<file path="src/rtl/dot8_compute_engine.sv">
// Compute-side responder: fetches A and B vectors from the operand memory read port,
// accumulates their unsigned dot product and returns a clamped/truncated result.
module dot8_compute_engine #(
   parameter int unsigned DATA_W   = 8,
   parameter int unsigned N_ELEM   = 8,
   parameter int unsigned ADDR_W   = 4,
   parameter int unsigned B_BASE   = 8,
   parameter int unsigned SATURATE = 1
) (
   input  logic              clk,
   input  logic              rst_n,
   input  logic              mode_compute,
   input  logic              comp_start,
   output logic              mem_rd_en,
   output logic [ADDR_W-1:0] mem_rd_addr,
   input  logic [DATA_W-1:0] mem_rd_data,
   output logic              busy,
   output logic              comp_done,
   output logic [DATA_W-1:0] comp_result,
   output logic              comp_ovf
);

   localparam int unsigned IDX_W = (N_ELEM > 1) ? $clog2(N_ELEM) : 1;
   localparam int unsigned ACC_W = 2 * DATA_W + $clog2(N_ELEM);
   localparam logic [IDX_W-1:0]  LastIdx = IDX_W'(N_ELEM - 1);
   localparam logic [ADDR_W-1:0] BBase   = ADDR_W'(B_BASE);
   localparam logic [ACC_W-1:0]  DataMax = ACC_W'((64'd1 << DATA_W) - 64'd1);

   typedef enum logic [2:0] {StIdle, StFetchA, StFetchB, StMac, StDone} state_e;

   state_e              state_q, state_d;
   logic [IDX_W-1:0]    idx_q, idx_d;
   logic [ACC_W-1:0]    acc_q, acc_d;
   logic [DATA_W-1:0]   a_q, a_d;
   logic [DATA_W-1:0]   res_q, res_d;
   logic                ovf_q, ovf_d;
   logic [2*DATA_W-1:0] prod;
   logic [ACC_W-1:0]    acc_sum;
   logic                sum_ovf;

   // Accumulator is wide enough for N_ELEM full-scale products, so it never wraps.
   assign prod    = (2*DATA_W)'(a_q) * (2*DATA_W)'(mem_rd_data);
   assign acc_sum = acc_q + ACC_W'(prod);
   assign sum_ovf = (acc_sum > DataMax);

   always_comb begin
      state_d     = state_q;
      idx_d       = idx_q;
      acc_d       = acc_q;
      a_d         = a_q;
      res_d       = res_q;
      ovf_d       = ovf_q;
      mem_rd_en   = 1'b0;
      mem_rd_addr = '0;
      comp_done   = 1'b0;
      busy        = 1'b1;
      unique case (state_q)
         StIdle: begin
            busy = 1'b0;
            if (comp_start && mode_compute) begin
               state_d = StFetchA;
               idx_d   = '0;
               acc_d   = '0;
               a_d     = '0;
            end
         end
         StFetchA: begin
            mem_rd_en   = 1'b1;
            mem_rd_addr = ADDR_W'(idx_q);
            state_d     = StFetchB;
         end
         StFetchB: begin
            mem_rd_en   = 1'b1;
            mem_rd_addr = BBase + ADDR_W'(idx_q);
            a_d         = mem_rd_data;
            state_d     = StMac;
         end
         StMac: begin
            acc_d = acc_sum;
            if (idx_q == LastIdx) begin
               state_d = StDone;
               ovf_d   = sum_ovf;
               res_d   = (SATURATE != 0 && sum_ovf) ? '1 : acc_sum[DATA_W-1:0];
            end else begin
               idx_d   = idx_q + IDX_W'(1);
               state_d = StFetchA;
            end
         end
         StDone: begin
            comp_done = 1'b1;
            state_d   = StIdle;
         end
         default: state_d = StIdle;
      endcase
      // Losing the compute qualifier mid-operation abandons it without touching the result.
      if (!mode_compute && (state_q == StFetchA || state_q == StFetchB || state_q == StMac)) begin
         state_d = StIdle;
         acc_d   = '0;
         idx_d   = idx_q;
         a_d     = a_q;
         res_d   = res_q;
         ovf_d   = ovf_q;
      end
   end

   always_ff @(posedge clk) begin
      if (!rst_n) begin
         state_q <= StIdle;
         idx_q   <= '0;
         acc_q   <= '0;
         a_q     <= '0;
         res_q   <= '0;
         ovf_q   <= 1'b0;
      end else begin
         state_q <= state_d;
         idx_q   <= idx_d;
         acc_q   <= acc_d;
         a_q     <= a_d;
         res_q   <= res_d;
         ovf_q   <= ovf_d;
      end
   end

   assign comp_result = res_q;
   assign comp_ovf    = ovf_q;

endmodule

</file>
<file path="config.mk">
export PLATFORM = asap7
export DESIGN_NAME = dot8_compute_engine
export DESIGN_NICKNAME = d
export VERILOG_FILES = /design/src/rtl/dot8_compute_engine.sv
export SDC_FILE = /design/constraint.sdc
export NUM_CORES = 1
export LEC_CHECK = 0
export BUFFER_PORTS_ARGS = -buffer_cell BUFx2_ASAP7_75t_R
export CAP_MARGIN = 10
export CORE_UTILIZATION = 48
export CORNER = BC
export DETAILED_ROUTE_END_ITERATION = 6
export GPL_TIMING_DRIVEN = 0
export HOLD_SLACK_MARGIN = 8.0
export PLACE_DENSITY = 0.77
export SYNTH_ARGS = -nofsm -noshare
export SYNTH_HDL_FRONTEND = slang
export SYNTH_SLANG_ARGS = --single-unit
</file>
<file path="constraint.sdc">
# times in ps, capacitances in fF
create_clock -name clk -period 643 [get_ports clk]
set_clock_uncertainty 10 [all_clocks]
set_input_delay 32.15 -clock clk [delete_from_list [all_inputs] [get_ports clk]]
set_output_delay 32.15 -clock clk [all_outputs]
set_load 0.5 [all_outputs]
</file>
---- After elaboration in Yosys (flattened, before gate mapping) ----
Index checks and enable logic that the tools add are counted.
storage, ports and cells
  register bits after elaboration ......... 42
cells by class
  $add $sub $neg .......................... 3
  multiply operators ...................... 1
  $lt $le $gt $ge ......................... 1
  eq/ne operators ......................... 7
  muxes and demuxes ....................... 15
  bitwise operators ....................... 2
  reductions and logical operators ........ 14
operators by type and width
  operator             number
  $pmux 19 s2          1
  $add 19x16->19       1
  $gt 19x8->1 const B  1
  $mux 19              1
  $mul 8x8->16         1
  $mux 8               2
  $pmux 8 s2           1
  $mux 3               4
  $pmux 3 s4           1
  $pmux 4 s2           1
  $eq 3x2->1 const B   2
  $eq 3x3->1 const B   2
  $pmux 3 s2           1
  $reduce_and 3->1     2
  $add 4x3->4 const A  1
  $ne 2x2->1 const B   2
  $reduce_and 4->1     1
  $reduce_bool 2->1    2
  $reduce_or 2->1      2
  $add 3x1->3 const B  1
  $eq 3x1->1 const B   1
  $logic_not 3->1      1
  $mux 1               3
  $logic_and 1x1->1    2
  4 further kinds      6

---- Logic depth before layout (Yosys ltp) ----
Gate-level depths: netlist of run 1.
  depth in word-level cells ............... 6
  mapped depth ............................ 24

---- Least setup slack after synthesis of run 1 ----
Ideal clock, no wire load.
  path type ............................... reg-to-reg
  start ................................... register a_q[4]
  end ..................................... register ovf_q, in the netlist comp_ovf
  arrival time ............................ 552.9 ps
  required time ........................... 622.9 ps
  path slack .............................. 70.0 ps
  cell stages (with the launch flop) ...... 20
  buffers on the path ..................... 1
  cell sequence ........................... DFFHQNx1 INVx1 NAND2x1 FAx1 INVx1 FAx1 AND2x2 FAx1 FAx1 INVx1 MAJx2 AO21x1 AO22x1 XOR2x2 AND4x1 AND3x1 NAND3x1 OR5x1 BUFx6f OA211x2
between the ends
  word-level cells in the longest chain between the ends .. 3
RTL lines
  element                 line  source
  from (decl)             34    logic [DATA_W-1:0] a_q, a_d;
  from (signal assigned)  111   a_q <= '0;
  from (signal assigned)  118   a_q <= a_d;
  $mul 8x8->16            42    assign prod = (2*DATA_W)'(a_q) * (2*DATA_W)'(mem_rd_data);
  $add 19x16->19          43    assign acc_sum = acc_q + ACC_W'(prod);
  $gt 19x8->1             44    assign sum_ovf = (acc_sum > DataMax);
  to (signal assigned)    120   ovf_q <= ovf_d;
  to (decl)               36    logic ovf_q, ovf_d;
No other way between the ends.
A chain may end at the register's enable or synchronous reset.

---- Worst setup path after layout of run 1 ----
Ends and elaborated chain as after synthesis.

==> impl_metrics.ini, run 1 <==
[status]
status = complete, no violations

[setup_path]
cp_max_fo = 9
required_ps = 676
rrSetupSlack_ps = 30
worstSetupStartpoint = a_q[4]
worst_r2r_path_depth = 19
reg2reg_to = comp_ovf
arrival_ps = 647
start_kind = flip-flop
critPathKind = reg2reg
crit-reg2reg-launch = a_q[4]
endpoint_kind = flip-flop

[clock_network]
root_buffer = BUFx4
numCtsBuffers = 5
cts_max_level = 2
cts_tree = done
ctsResizeCount = 0
clockBufferDepth = 2
clkLatencyLatePin_ps = 44
cts.sinks = 42
clk_pin_slew_ps = 21

[finish]
final_util_pct = 52.3
area.growth.synth_to_final_pct = 7.89
nNetsFinal = 706
n_fill_cell = 739
final_cell_mix = 101 x INVx1, 69 x AND2x2, 52 x BUFx2
drive_gt1_share_pct = 40.9
diodes = 0
fin_area_um2 = 77.6
layout_commonest_cell = INVx1

[route]
drt_pass1_iterations = 4
dr.first_iter.drc_count = 120
routed.top_layer = M5
via_count = 5022
m2_length_um = 525
wl_um = 1310
wl_per_cell_um = 1.77
vias_per_cell = 6.79
postRouteAntennaNets = 0
wl_m3_um = 661
drc = 0
wl_m4_um = 114

[pwr]
ir_drop_v = 0.00155
leakagePower_nw = 56.8
p_total_mw = 0.253
powerDensity_nw_per_um2 = 3260

[yosys]
synth-async-reset-ratio_pct = 0
synth-xor-area-share_pct = 11.2
synth_simple_gate_area_share_pct = 26.5
avgSynthCellArea_um2 = 0.117
ys_seq_area_share_pct = 17.0
synth_fa_ha_area_share_pct = 15.5
ys_ff_latch = 42
synth_comb_area_leader = simple AND/OR/NAND/NOR gates
synth_top_flop_cell = DFFHQNx1
netlist-cell-type-count = 39
netlist_instances = 613
synth_area_um2 = 71.9
synth_compound_gate_area_share_pct = 19.9
syn_nets = 670
ys_warn_count = 1

[place]
place_congestion = 0.560
numPortBuffers = 24
hpwlAfterDp_um = 1090
pre_cts_ws_ps = 22.2
place_area_um2 = 76.3

[timing]
period_share_pct = 95.4
setup_ws_ps = 29.9
hold_viol = 0
drv_slew = 0
slew_headroom_pct = 64.9
rsz0062_at_grt = no
fin_tns_setup_ps = 0
tightest_slew_ps = 112
period_needed_ps = 613
max_freq_ghz = 1.63
setup_viol = 0

[floorplan]
fp.dieW_um = 14.2
core_um2 = 148
start_util_pct = 48.5
die_y_um = 14.2
dieArea_um2 = 203
io_pins = 28
rows = 45

[hold_path]
hold_class = in2reg
worstHoldStart = mem_rd_data[5]
worstHoldEndpoint = a_q[5]
hold_depth = 3

[global_routing]
grt_max_degree = 15
overflow = 0
grt_pass1_wl_um = 2180
grt_usage_pct = 8.29
grt_pass1_vias = 4696

[flow_run]
max_cap_viol_count = 0
metrics by stage:
| stage | hold WS, ps | instances |
|---|---|---|
| after CTS | 10.6 | 740 |
| after detailed placement | 39.7 | 727 |
| final | 10.7 | 740 |
| after global routing | 10.1 | 740 |
| after floorplan | 32.8 | 613 |
| after global placement | 39.8 | 727 |
cells in the mapped netlist, types with 7 or more instances:
library cell,n,area (um^2)
INVx1,101,4.42
DFFHQNx1,42,12.2
AO22x1,14,1.84
AOI21x1,8,0.933
OAI22x1,8,1.17
OR3x1,7,0.612
OA21x2,31,3.16
MAJx2,15,1.97
OA211x2,13,1.52
NAND2x1,39,3.41
AND3x1,33,2.89
BUFx2,23,1.68
XNOR2x2,35,5.61
AND2x2,69,6.04
FAx1,45,9.19
NOR2x1,27,2.36
XOR2x2,12,1.92
AO21x1,24,2.10
OR2x2,12,1.05
power breakdown:
| part | leakage, nW | internal, mW | switching (mW) |
|---|---|---|---|
| clock | 0.756 | 0.0315 | 0.0374 |
| sequential | 6.93 | 0.101 | 0.00207 |
| combinational | 49.2 | 0.0333 | 0.0471 |
| total | 56.8 | 0.166 | 0.0866 |
layer usage:
layer  up-vias  track usage, %
M1        1956               -
M6           0               0
M2        2796            19.8
M7           -               0
M5           0           0.937
M4          17            2.02
M3         253            17.3
sequential cells by signal (all words and copies together), names as in the netlist:
| name | count |
|---|---|
| state_q | 3 |
| comp_ovf | 1 |
| idx_q | 3 |
| a_q | 8 |
| comp_result | 8 |
| acc_q | 19 |
logic make-up (layout without fill, tap and decap cells):
group	after synthesis	count (layout)
AO/OA/AOI/OAI	119	119
AND/OR/NAND/NOR	209	209
XOR/XNOR	50	50
buffers and inverters	133	170
flip-flops	42	42
adder cells (fa/ha/maj)	60	60
worst max path at each step:
stage | endpoint | slack [ps] | cells after the start
2_1_floorplan | comp_ovf | 70 | 19
3_3_place_gp | comp_ovf | 28 | 20
3_5_place_dp | comp_ovf | 22 | 20
4_1_cts | comp_ovf | 32 | 19
5_1_grt | comp_ovf | 6 | 19
6_report | comp_ovf | 30 | 19
timing repair:
action / 4_1_cts / 5_1_grt
endpoints found under the hold margin: 6 / 0
hold buffers: 5 / 0
setup buffers: 0 / 0
critical path: stages (launching register included):
cell      delay (ps)
DFFHQNx1          43
INVx1             27
NAND2x1           24
FAx1              41
INVx1             13
FAx1              86
AND2x2            38
FAx1              61
FAx1              27
INVx1             14
MAJx2             24
AO211x2           25
AND5x1            30
OR3x1             16
AO31x2            17
AO21x1            15
XNOR2x2           26
OR5x1             29
BUFx6f            17
OA211x2           26
cell type report:
| type | instances | area (um^2) | area share (%) |
|---|---|---|---|
| Multi-Input combinational cell | 438 | 52.6 | 67.8 |
| Buffer | 29 | 2.43 | 3.14 |
| Inverter | 104 | 4.62 | 5.96 |
| Clock buffer | 6 | 0.744 | 0.959 |
| Timing Repair Buffer | 29 | 2.11 | 2.73 |
| Sequential cell | 42 | 12.2 | 15.8 |
| Clock inverter | 2 | 0.190 | 0.244 |
| Tap cell | 90 | 2.62 | 3.38 |
Note: power is estimated with default switching activity, not from simulation.
==> inputs of run 2 (changes only) <==
--- a/config.mk
+++ b/config.mk
@@ -5,6 +5,7 @@
 export SDC_FILE = /design/constraint.sdc
 export NUM_CORES = 1
 export LEC_CHECK = 0
+export ABC_AREA = 1
 export BUFFER_PORTS_ARGS = -buffer_cell BUFx2_ASAP7_75t_R
 export CAP_MARGIN = 10
 export CORE_UTILIZATION = 48
@@ -13,6 +14,7 @@
 export GPL_TIMING_DRIVEN = 0
 export HOLD_SLACK_MARGIN = 8.0
 export PLACE_DENSITY = 0.77
+export REMOVE_ABC_BUFFERS = 1
 export SYNTH_ARGS = -nofsm -noshare
 export SYNTH_HDL_FRONTEND = slang
 export SYNTH_SLANG_ARGS = --single-unit
==> run 2 against run 1 <==
Critical path depth grew 3. Critical endpoint is now comp_result[5]. Via count shrank 8.2%. Clock-buffer cell count grew 1. Power grew 130%. Global-route usage shrank 0.20 points. Highest routed layer unchanged. Utilization shrank 1.0 points.
==> impl_metrics.ini, run 2 <==
[setup_path]
critPathKind = reg2reg
start_kind = flip-flop
cp_max_fo = 9
worst_r2r_path_depth = 22
endpoint_kind = flip-flop
required_ps = 667
arrival_ps = 609

[finish]
largest_register = acc_q
multiInputGateArea_um2 = 48.6
layout_commonest_cell = INVx1
n_fill_cell = 726
nNetsFinal = 680
largest_register_ffs = 19
final_cells = 712
diodes = 0
final_cell_mix = 120 x INVx1, 69 x NOR2x1, 52 x NAND2x1
seqCellArea_um2 = 12.2
fin_area_um2 = 72.7
drive_gt1_share_pct = 26.8
area.growth.synth_to_final_pct = 5.39

[timing]
period_share_pct = 91.0
slew_headroom_pct = 66.9
tightest_slew_ps = 106
fin_tns_setup_ps = 0
period_needed_ps = 585
max_freq_ghz = 1.71
hold_viol = 0
drv_slew = 0
rsz0062_at_grt = no
setup_ws_ps = 57.6
setup_viol = 0

[yosys]
netlist_instances = 606
netlist.area_leader.share_pct = 17.8
netlist-cell-type-count = 41
synth_top_flop_cell = DFFHQNx1
synth_area_um2 = 69.0
synth-async-reset-ratio_pct = 0
synth.most_common_cell = INVx1
synthTopCellsByCount = 120 x INVx1, 69 x NOR2x1, 52 x NAND2x1
ys_ff_latch = 42
ys_seq_area_share_pct = 17.8
ys_warn_count = 1
synth_area_leader_cell = DFFHQNx1
ys_top_cells_by_area = DFFHQNx1 18%, FAx1 13%, NOR2x1 8.7%
avgSynthCellArea_um2 = 0.114

[pwr]
clockPowerShare_pct = 13.6
powerDensity_nw_per_um2 = 7940
switching_share_pct = 47.1
leakagePower_nw = 49.6
ir_drop_v = 0.00227
pwr-share-comb_pct = 65.5
seqPwrFrac_pct = 20.9
p_total_mw = 0.578
intPower_mw = 0.305
switching_power_mw = 0.272

[global_routing]
grt_pass1_wl_um = 2090
overflow = 0
grt_usage_pct = 8.09
grt_max_degree = 23
grt_pass1_vias = 4752

[clock_network]
cts_tree = done
cts_max_level = 2
cts.sinks = 42
clkLatencyLatePin_ps = 44
root_buffer = BUFx4
clockBufferDepth = 2
clk_pin_slew_ps = 20
numCtsBuffers = 5

[floorplan]
start_util_pct = 48.7
die_y_um = 14.0
dieArea_um2 = 196
io_pins = 28
core_um2 = 142
rows = 44
fp.dieW_um = 14.0

[route]
wl_um = 1220
dr.first_iter.drc_count = 59
via_count = 4610
postRouteAntennaNets = 0
drt_pass1_iterations = 3
wl_per_cell_um = 1.71
drc = 0
vias_per_cell = 6.47

[status]
status = complete, no violations

[place]
numPortBuffers = 27
place_congestion = 0.561
place_area_um2 = 71.5
dp.cells = 702
hpwlAfterDp_um = 1020
pre_cts_ws_ps = -12.5

[hold_path]
hold_class = in2reg
hold_depth = 3

[flow_run]
max_cap_viol_count = 0
[run 2: cell types whose count changed after synthesis, moves of 12 or more]
cell	change
AOI21x1	+18
OA21x2	-25
AND3x1	-16
XNOR2x2	-27
AO21x1	+22
INVx1	+19
OAI21x1	+15
AND2x2	-26
XOR2x2	+21
MAJx2	-12
NOR2x1	+42
NAND2x1	+13
[run 2: final timing paths]
path                       start             end  slack [ps]
setup reg to reg          a_q[6]  comp_result[5]          58
hold / removal      mode_compute      state_q[2]          10
setup / recovery          a_q[6]  comp_result[5]          58
hold reg to reg   comp_result[2]  comp_result[2]          36
[run 2: layer usage]
layer	GRT usage [%]	routed length, um	vias up
M1	-	-	1790
M2	16.1	429	2597
M3	19.3	694	194
M4	1.41	63	29
M5	1.77	32	0
M6	0	0	0
M7	0	0	-
[run 2: power groups by stage]
stage	clock network (mW)	logic, mW	registers [mW]
6_report	0.0787	0.378	0.121
3_3_place_gp	0	0.373	0.124
3_5_place_dp	0	0.377	0.125
2_1_floorplan	0	0.344	0.123
4_1_cts	0.0791	0.378	0.121
5_1_grt	0.0816	0.395	0.121
[run 2: cells by family after synthesis]
| kind of cell | after synthesis | share of synthesized area [%] |
|---|---|---|
| DFF | 42 | 17.8 |
| xor gates and xnor gates | 44 | 10.3 |
| buffers and inverters | 149 | 11.8 |
| AOI/OAI and AO/OA | 125 | 19.4 |
| adders and majority gates | 48 | 13.9 |
| and+or+nand+nor | 198 | 26.9 |
[run 2: cell type report]
| type | instances | share of cell area (%) |
|---|---|---|
| Clock inverter | 1 | 0.100 |
| Tap cell | 88 | 3.53 |
| Inverter | 130 | 8.32 |
| Timing Repair Buffer | 29 | 2.93 |
| Clock buffer | 7 | 1.40 |
| Multi-Input combinational cell | 415 | 66.9 |
| Sequential cell | 42 | 16.8 |
[run 2: what timing repair did]
item | CTS | global route
resized for setup | 0 | 0
setup buffers | 1 | 0
hold buffers | 1 | 0
endpoints found under the hold margin | 1 | 0
endpoints found under the setup margin | 9 | 0
[run 2: worst max-delay path, stage by stage, from the launching register on]
cell and delay (ps):
DFFHQNx1 62, INVx1 30, NAND2x1 18, FAx1 45, FAx1 38, INVx1 14
FAx1 31, INVx1 15, FAx1 69, XOR2x2 40, AO21x1 15, NAND2x1 12
OAI21x1 17, INVx1 10, OAI21x1 16, XNOR2x2 30, NAND2x1 10, AOI21x1 9
NAND2x1 13, NOR2x2 12, NAND3x2 13, NOR3x2 23, AOI21x1 15
[run 2: through the flow]
step	hold WS [ps]	util, %
after CTS	8.87	51.3
after floorplan	34.2	-
after global placement	35.4	50.4
after detailed placement	35.6	50.4
final	10.0	51.3
after global routing	9.18	51.3
